===== src/rtl/bcd_counter_display_pkg.sv =====
// Shared constants for the BCD counter and its 7-segment display driver.
// Segment patterns are active-high, ordered {a,b,c,d,e,f,g} with a as the MSB.
// Polarity inversion and the decimal point live in the top level, not here.
package bcd_counter_display_pkg;

  localparam logic [3:0] BCD_MAX = 4'd9;

  // Bit positions within the 8-bit seg bus {dp,a,b,c,d,e,f,g}
  localparam int SEG_DP_BIT = 7;
  localparam int SEG_A_BIT  = 6;
  localparam int SEG_B_BIT  = 5;
  localparam int SEG_C_BIT  = 4;
  localparam int SEG_D_BIT  = 3;
  localparam int SEG_E_BIT  = 2;
  localparam int SEG_F_BIT  = 1;
  localparam int SEG_G_BIT  = 0;

  localparam logic [6:0] SEG_0     = 7'b1111110;
  localparam logic [6:0] SEG_1     = 7'b0110000;
  localparam logic [6:0] SEG_2     = 7'b1101101;
  localparam logic [6:0] SEG_3     = 7'b1111001;
  localparam logic [6:0] SEG_4     = 7'b0110011;
  localparam logic [6:0] SEG_5     = 7'b1011011;
  localparam logic [6:0] SEG_6     = 7'b1011111;
  localparam logic [6:0] SEG_7     = 7'b1110000;
  localparam logic [6:0] SEG_8     = 7'b1111111;
  localparam logic [6:0] SEG_9     = 7'b1111011;
  localparam logic [6:0] SEG_BLANK = 7'b0000000;

  // Non-BCD nibbles are forced to zero so the counter never holds an invalid digit
  function automatic logic [3:0] bcd_sanitize(input logic [3:0] d);
    return (d > BCD_MAX) ? 4'd0 : d;
  endfunction

endpackage


===== src/rtl/bcd_counter_display_seg7_decoder.sv =====
// Combinational BCD digit to active-high a..g segment decoder.
// Out-of-range digits and an asserted blank both produce all segments off.
module seg7_decoder
  import bcd_counter_display_pkg::*;
(
  input  logic [3:0] digit,
  input  logic       blank,
  output logic [6:0] segs
);

  // Pattern lookup; anything outside 0..9 falls back to blank rather than all-on
  always_comb begin
    segs = SEG_BLANK;
    if (!blank) begin
      case (digit)
        4'd0:    segs = SEG_0;
        4'd1:    segs = SEG_1;
        4'd2:    segs = SEG_2;
        4'd3:    segs = SEG_3;
        4'd4:    segs = SEG_4;
        4'd5:    segs = SEG_5;
        4'd6:    segs = SEG_6;
        4'd7:    segs = SEG_7;
        4'd8:    segs = SEG_8;
        4'd9:    segs = SEG_9;
        default: segs = SEG_BLANK;
      endcase
    end
  end

endmodule


===== src/rtl/bcd_counter_display.sv =====
// N-digit BCD up/down counter with prescaled stepping, load/clear and wrap pulse,
// driving a time-multiplexed 7-segment display with leading-zero blanking.
// Display outputs are registered, so seg/an lag count by one clock.
module bcd_counter_display
  import bcd_counter_display_pkg::*;
#(
  parameter int NUM_DIGITS     = 3,
  parameter int TICK_DIV       = 50000000,
  parameter int SCAN_DIV       = 50000,
  parameter int BLANK_LZ       = 1,
  parameter int SEG_ACTIVE_LOW = 0,
  parameter int AN_ACTIVE_LOW  = 1
) (
  input  logic                    clk,
  input  logic                    rst_n,
  input  logic                    en,
  input  logic                    up_dn,
  input  logic                    clear,
  input  logic                    load,
  input  logic [4*NUM_DIGITS-1:0] load_val,
  output logic [4*NUM_DIGITS-1:0] count,
  output logic                    carry,
  output logic [7:0]              seg,
  output logic [NUM_DIGITS-1:0]   an
);

  localparam int CW = 4 * NUM_DIGITS;
  localparam int TW = (TICK_DIV > 1) ? $clog2(TICK_DIV) : 1;
  localparam int SW = (SCAN_DIV > 1) ? $clog2(SCAN_DIV) : 1;
  localparam int IW = (NUM_DIGITS > 1) ? $clog2(NUM_DIGITS) : 1;

  localparam logic [TW-1:0] TICK_LAST = TW'(TICK_DIV - 1);
  localparam logic [SW-1:0] SCAN_LAST = SW'(SCAN_DIV - 1);
  localparam logic [IW-1:0] IDX_LAST  = IW'(NUM_DIGITS - 1);
  localparam logic          SEG_INV   = (SEG_ACTIVE_LOW != 0);
  localparam logic          AN_INV    = (AN_ACTIVE_LOW != 0);

  logic [TW-1:0]         tick_cnt;
  logic                  tick;
  logic [CW-1:0]         inc_val;
  logic [CW-1:0]         dec_val;
  logic [CW-1:0]         load_clean;
  logic                  inc_wrap;
  logic                  dec_wrap;
  logic [NUM_DIGITS-1:0] blank_vec;
  logic                  upper_zero;
  logic [SW-1:0]         scan_cnt;
  logic [IW-1:0]         scan_idx;
  logic [3:0]            cur_digit;
  logic                  cur_blank;
  logic [6:0]            dec_segs;
  logic [NUM_DIGITS-1:0] an_onehot;
  logic [7:0]            seg_next;

  // Step strobe: prescaler sits on its last value only while enabled
  assign tick = en && (tick_cnt == TICK_LAST);

  // Ripple BCD increment/decrement and load sanitising; wrap flags end high only
  // when every digit rolled over
  always_comb begin
    inc_val    = count;
    dec_val    = count;
    load_clean = '0;
    inc_wrap   = 1'b1;
    dec_wrap   = 1'b1;
    for (int k = 0; k < NUM_DIGITS; k++) begin
      load_clean[4*k +: 4] = bcd_sanitize(load_val[4*k +: 4]);
      if (inc_wrap) begin
        if (count[4*k +: 4] == BCD_MAX) begin
          inc_val[4*k +: 4] = 4'd0;
        end else begin
          inc_val[4*k +: 4] = count[4*k +: 4] + 4'd1;
          inc_wrap          = 1'b0;
        end
      end
      if (dec_wrap) begin
        if (count[4*k +: 4] == 4'd0) begin
          dec_val[4*k +: 4] = BCD_MAX;
        end else begin
          dec_val[4*k +: 4] = count[4*k +: 4] - 4'd1;
          dec_wrap          = 1'b0;
        end
      end
    end
  end

  // Counter, prescaler and carry with clear > load > tick priority
  always_ff @(posedge clk or negedge rst_n) begin
    if (!rst_n) begin
      count    <= '0;
      carry    <= 1'b0;
      tick_cnt <= '0;
    end else if (clear) begin
      count    <= '0;
      carry    <= 1'b0;
      tick_cnt <= '0;
    end else if (load) begin
      count    <= load_clean;
      carry    <= 1'b0;
      tick_cnt <= '0;
    end else begin
      carry <= 1'b0;
      if (en) begin
        tick_cnt <= tick ? '0 : tick_cnt + 1'b1;
      end
      if (tick) begin
        if (up_dn) begin
          count <= inc_val;
          carry <= inc_wrap;
        end else begin
          count <= dec_val;
          carry <= dec_wrap;
        end
      end
    end
  end

  // Leading-zero mask: walk from the top digit down while everything seen is zero
  always_comb begin
    upper_zero = 1'b1;
    blank_vec  = '0;
    for (int k = NUM_DIGITS - 1; k >= 0; k--) begin
      upper_zero   = upper_zero && (count[4*k +: 4] == 4'd0);
      blank_vec[k] = (BLANK_LZ != 0) && (k != 0) && upper_zero;
    end
  end

  // Free-running scan timer; the digit index advances once per SCAN_DIV clocks
  always_ff @(posedge clk or negedge rst_n) begin
    if (!rst_n) begin
      scan_cnt <= '0;
      scan_idx <= '0;
    end else if (scan_cnt == SCAN_LAST) begin
      scan_cnt <= '0;
      scan_idx <= (scan_idx == IDX_LAST) ? '0 : scan_idx + 1'b1;
    end else begin
      scan_cnt <= scan_cnt + 1'b1;
    end
  end

  // Select the digit, its blank flag and the one-hot anode for the current index
  always_comb begin
    cur_digit = 4'd0;
    cur_blank = 1'b0;
    an_onehot = '0;
    for (int k = 0; k < NUM_DIGITS; k++) begin
      if (scan_idx == IW'(k)) begin
        cur_digit    = count[4*k +: 4];
        cur_blank    = blank_vec[k];
        an_onehot[k] = 1'b1;
      end
    end
  end

  seg7_decoder u_decoder (
    .digit (cur_digit),
    .blank (cur_blank),
    .segs  (dec_segs)
  );

  // Apply pin polarity; dp is held at its inactive level
  always_comb begin
    seg_next             = {1'b0, dec_segs} ^ {8{SEG_INV}};
    seg_next[SEG_DP_BIT] = SEG_INV;
  end

  // an and seg share one register stage so the anode and pattern always match
  always_ff @(posedge clk or negedge rst_n) begin
    if (!rst_n) begin
      an  <= NUM_DIGITS'(1) ^ {NUM_DIGITS{AN_INV}};
      seg <= {SEG_INV, SEG_0 ^ {7{SEG_INV}}};
    end else begin
      an  <= an_onehot ^ {NUM_DIGITS{AN_INV}};
      seg <= seg_next;
    end
  end

endmodule


===== config.mk =====
export PLATFORM = ihp-sg13g2
export DESIGN_NAME = bcd_counter_display
export DESIGN_NICKNAME = d
export VERILOG_FILES = /design/src/rtl/bcd_counter_display_pkg.sv /design/src/rtl/bcd_counter_display_seg7_decoder.sv /design/src/rtl/bcd_counter_display.sv
export SDC_FILE = /design/constraint.sdc
export NUM_CORES = 1
export LEC_CHECK = 0
export ABC_AREA = 1
export ABC_CLOCK_PERIOD_IN_PS = 2150
export BUFFER_PORTS_ARGS = -buffer_cell sg13g2_buf_2
export CORE_MARGIN = 22
export CORE_UTILIZATION = 32
export DETAILED_ROUTE_END_ITERATION = 16
export SETUP_SLACK_MARGIN = 0.05
export SLEW_MARGIN = 20
export SYNTH_ARGS = -nofsm -noshare
export SYNTH_HDL_FRONTEND = slang
export SYNTH_HIERARCHICAL = 1
export SYNTH_SLANG_ARGS = --single-unit

===== constraint.sdc =====
create_clock -name clk -period 2.15 [get_ports clk]
set_clock_uncertainty 0.1 [all_clocks]
set_input_delay 0.3225 -clock clk [delete_from_list [all_inputs] [get_ports clk]]
set_output_delay 0.3225 -clock clk [all_outputs]
set_load 0.05 [all_outputs]

==> impl_metrics.tcl <==
set metrics [dict create \
    dpl_cell_area_sq_um 7270 \
    wl_per_cell_microns 23.5 \
    synth_comb_area_leader "simple AND/OR/NAND/NOR gates" \
    crit_top_cell "nor3_1" \
    fmax_mhz 532 \
    dp_hpwl_microns 10600 \
    route.detailed.drc 0 \
    synthTopCellsByCount "inv_1, nand2_1, dfrbpq_1" \
    hold_path.class "in -> async" \
    period_needed_ns 1.88 \
    cts-buffers-inserted 17 \
    diodes 0 \
    synthSimpleGateAreaFrac_pct 29.6 \
    cp_slowest_cell "o21ai_1" \
    track_usage_pct 5.31 \
    clock_sinks 67 \
    fill_cells 1353 \
    ys_top_cells_by_area "dfrbpq_1, nand2_1, inv_1" \
    synth-xor-area-share_pct 2.34 \
    synth.cell_area_sq_um 6830 \
    synth_compound_area_share_pct 10.7 \
    grt_pass1_wl_microns 22000 \
    core_sq_um 21000 \
    syn-num-nets 512 \
    outcome "finished with violations" \
    place_congestion 0.518 \
    core.rowCount 38 \
    finalHoldViolCount 0 \
    peakVddDrop_mv 5.26 \
    vias_per_cell 6.04 \
    cts_hold_buf 0 \
    die-area_sq_um 36100 \
    postSynthAreaPerCell_sq_um 13.8 \
    ys_warn_count 4 \
    drv_fanout 1 \
    yosysTopAreaCell "dfrbpq_1" \
    cts_resized 0 \
    drt_iter0_drc 209 \
    die_y_microns 190 \
    cts_setup_buffers 0 \
    worstMarginPinSlew_ns 0.366 \
    synthDominantCellAreaShare_pct 48.1 \
    dr.pass1.iters 4 \
    multiInputGateArea_sq_um 2980 \
    io_pins 42 \
    synth_seq_cells 67 \
    end_kind "flip-flop" \
    overflow 0 \
    fin_area_sq_um 8090 \
    cp.arrival_ns 1.96 \
    fin_crit_sh_pct 87.5 \
    dieWidth_microns 190 \
    fin_ws_ns 0.270 \
    grt_pass1_vias 3505 \
    clk_path_buf_depth 2 \
    taps 0 \
    cts_root_buffer "buf_8" \
    final_core_util_pct 38.6 \
    violations "fanout limit" \
    rsz0062_at_grt "false" \
    tns_ns 0 \
    grt_max_degree 17 \
    slew_violations 0 \
    clk_pin_slew_ns 0.03 \
    routed_wl_microns 13500 \
    num_vias 3472 \
    port_buffers 40 \
    crit_chain "inv_1 > nor3_1 > nand2_1 > nor3_1 > nand4_1 > o21ai_1 > mux2_1" \
    htreeDepth 4 \
    cap_violations 0 \
    nets 582 \
    p_leak_nw 841 \
    cp_data_required_time_ns 2.23 \
    startpoint_type "flip-flop" \
    setup_viol 0 \
    critPathMaxStageDelay_ns 0.40 \
    ant_nets 0 \
    synth.most_common_cell "inv_1" \
    clk_latency_ns 0.30 \
    start_util_pct 32.6 \
    antenna_found_initial 0 \
    synth_ff_type "dfrbpq_1" \
    critPathMaxFanout 7 \
    relSlewSlack_pct 85.4 \
    area_growth_pct 18.5 \
    setup.worst_path.class "reg -> reg" \
    power_density_nw_per_um2 462 \
    place_ws_ns 0.281 \
    ys_seq_area_share_pct 48.1 \
    tritoncts "done" \
    synthMuxAreaShare_pct 1.06 \
    synth_cell_types 30 \
    syn_inst 494 \
    drive_gt1_share_pct 13.0 \
    regArea_sq_um 3280 \
]
==> cells in the final DEF (no fill, tap or decap) <==
| master | synthesis | layout |
|---|---|---|
| nand3_1 | 40 | 40 |
| a21o_1 | 2 | 2 |
| inv_4 | 1 | 1 |
| nor2b_2 | 2 | 2 |
| nor2_2 | 2 | 2 |
| nor3_2 | 4 | 4 |
| buf_1 | 9 | 19 |
| and2_1 | 3 | 3 |
| nand2_2 | 3 | 3 |
| nor4_2 | 1 | 1 |
| nor3_1 | 24 | 24 |
| tielo | 1 | 1 |
| nand4_1 | 8 | 8 |
| mux2_1 | 4 | 4 |
| a21oi_1 | 29 | 29 |
| and3_1 | 1 | 1 |
| buf_8 | 0 | 1 |
| a21oi_2 | 1 | 1 |
| inv_8 | 1 | 1 |
| a22oi_1 | 4 | 4 |
| nand3b_1 | 4 | 4 |
| dfrbpq_1 | 67 | 67 |
| xnor2_1 | 8 | 8 |
| nand2_1 | 80 | 80 |
| inv_2 | 2 | 2 |
| buf_16 | 0 | 16 |
| buf_2 | 0 | 41 |
| nor4_1 | 7 | 7 |
| nor2b_1 | 6 | 6 |
| inv_1 | 82 | 95 |
| nor2_1 | 53 | 53 |
| o21ai_1 | 42 | 42 |
| xor2_1 | 3 | 3 |
==> metal layers <==
metal / share of wire, % / routed length, microns / GRT usage (%) / vias to the layer above
Metal5: 0 / 0 / 0 / -
Metal3: 43 / 5810 / 8.19 / 78
Metal4: 2.2 / 302 / 0.0249 / 0
Metal2: 55 / 7390 / 13.7 / 1578
Metal1: - / - / - / 1816
==> state kept, by name, indices dropped and copies added, names as in the netlist <==
signal	cells
tick_cnt	26
an	3
seg	7
scan_cnt	16
scan_idx	2
count	12
carry	1
==> worst paths after layout <==
path / to / cells past startpoint / slack [ns] / start
min in group clk: tick_cnt[24]$_DFFE_PN0P_ / 3 / 0.16 / en
setup reg to reg: count[5]$_DFFE_PN0P_ / 7 / 0.27 / tick_cnt[14]$_DFFE_PN0P_
hold / removal: tick_cnt[11]$_DFFE_PN0P_ / 1 / 0.16 / rst_n
max in group asynchronous: count[4]$_DFFE_PN0P_ / 3 / 1.28 / rst_n
hold reg to reg: scan_cnt[2]$_DFF_PN0_ / 1 / 0.18 / scan_cnt[2]$_DFF_PN0_
setup / recovery: count[5]$_DFFE_PN0P_ / 7 / 0.27 / tick_cnt[14]$_DFFE_PN0P_
==> cell families after synthesis <==
kind of cell           after synthesis
multiplexers                         4
AND/OR/NAND/NOR                    238
flip-flops                          67
XOR/XNOR                            11
other                                1
AO/OA/AOI/OAI                       78
buffers and inverters               95
==> stage by stage <==
| step | instances | hold WS (ns) | total power [W] |
|---|---|---|---|
| floorplan | 494 | 0.158 | 0.00203 |
| detailed placement | 545 | 0.172 | 0.00216 |
| global route | 575 | 0.162 | 0.00385 |
| global placement | 545 | 0.169 | 0.00215 |
| finish | 575 | 0.162 | 0.00374 |
| CTS | 575 | 0.147 | 0.00376 |
==> final cells by class <==
class / count / share of cell area (%)
clock inverter: 13 / 0.875
timing repair buffer: 60 / 6.30
sequential: 67 / 40.6
clock buffer: 17 / 9.26
multi-input combinational: 331 / 36.8
tie: 1 / 0.0897
inverter: 86 / 6.06
==> worst max-delay path: cells and delay by family, from the launching register on <==
kind            cells  cell delay [ns]
flops               1             0.19
compound gates      1             0.40
buf+inv             1             0.06
simple gates        4             0.79
mux                 1             0.23
==> where the power goes <==
part           internal [W]  switching [W]  total [W]
logic              0.000107       0.000258   0.000365
clock network       0.00113       0.000462    0.00159
registers           0.00175      0.0000319    0.00178
Note: power is estimated with default switching activity, not from simulation.
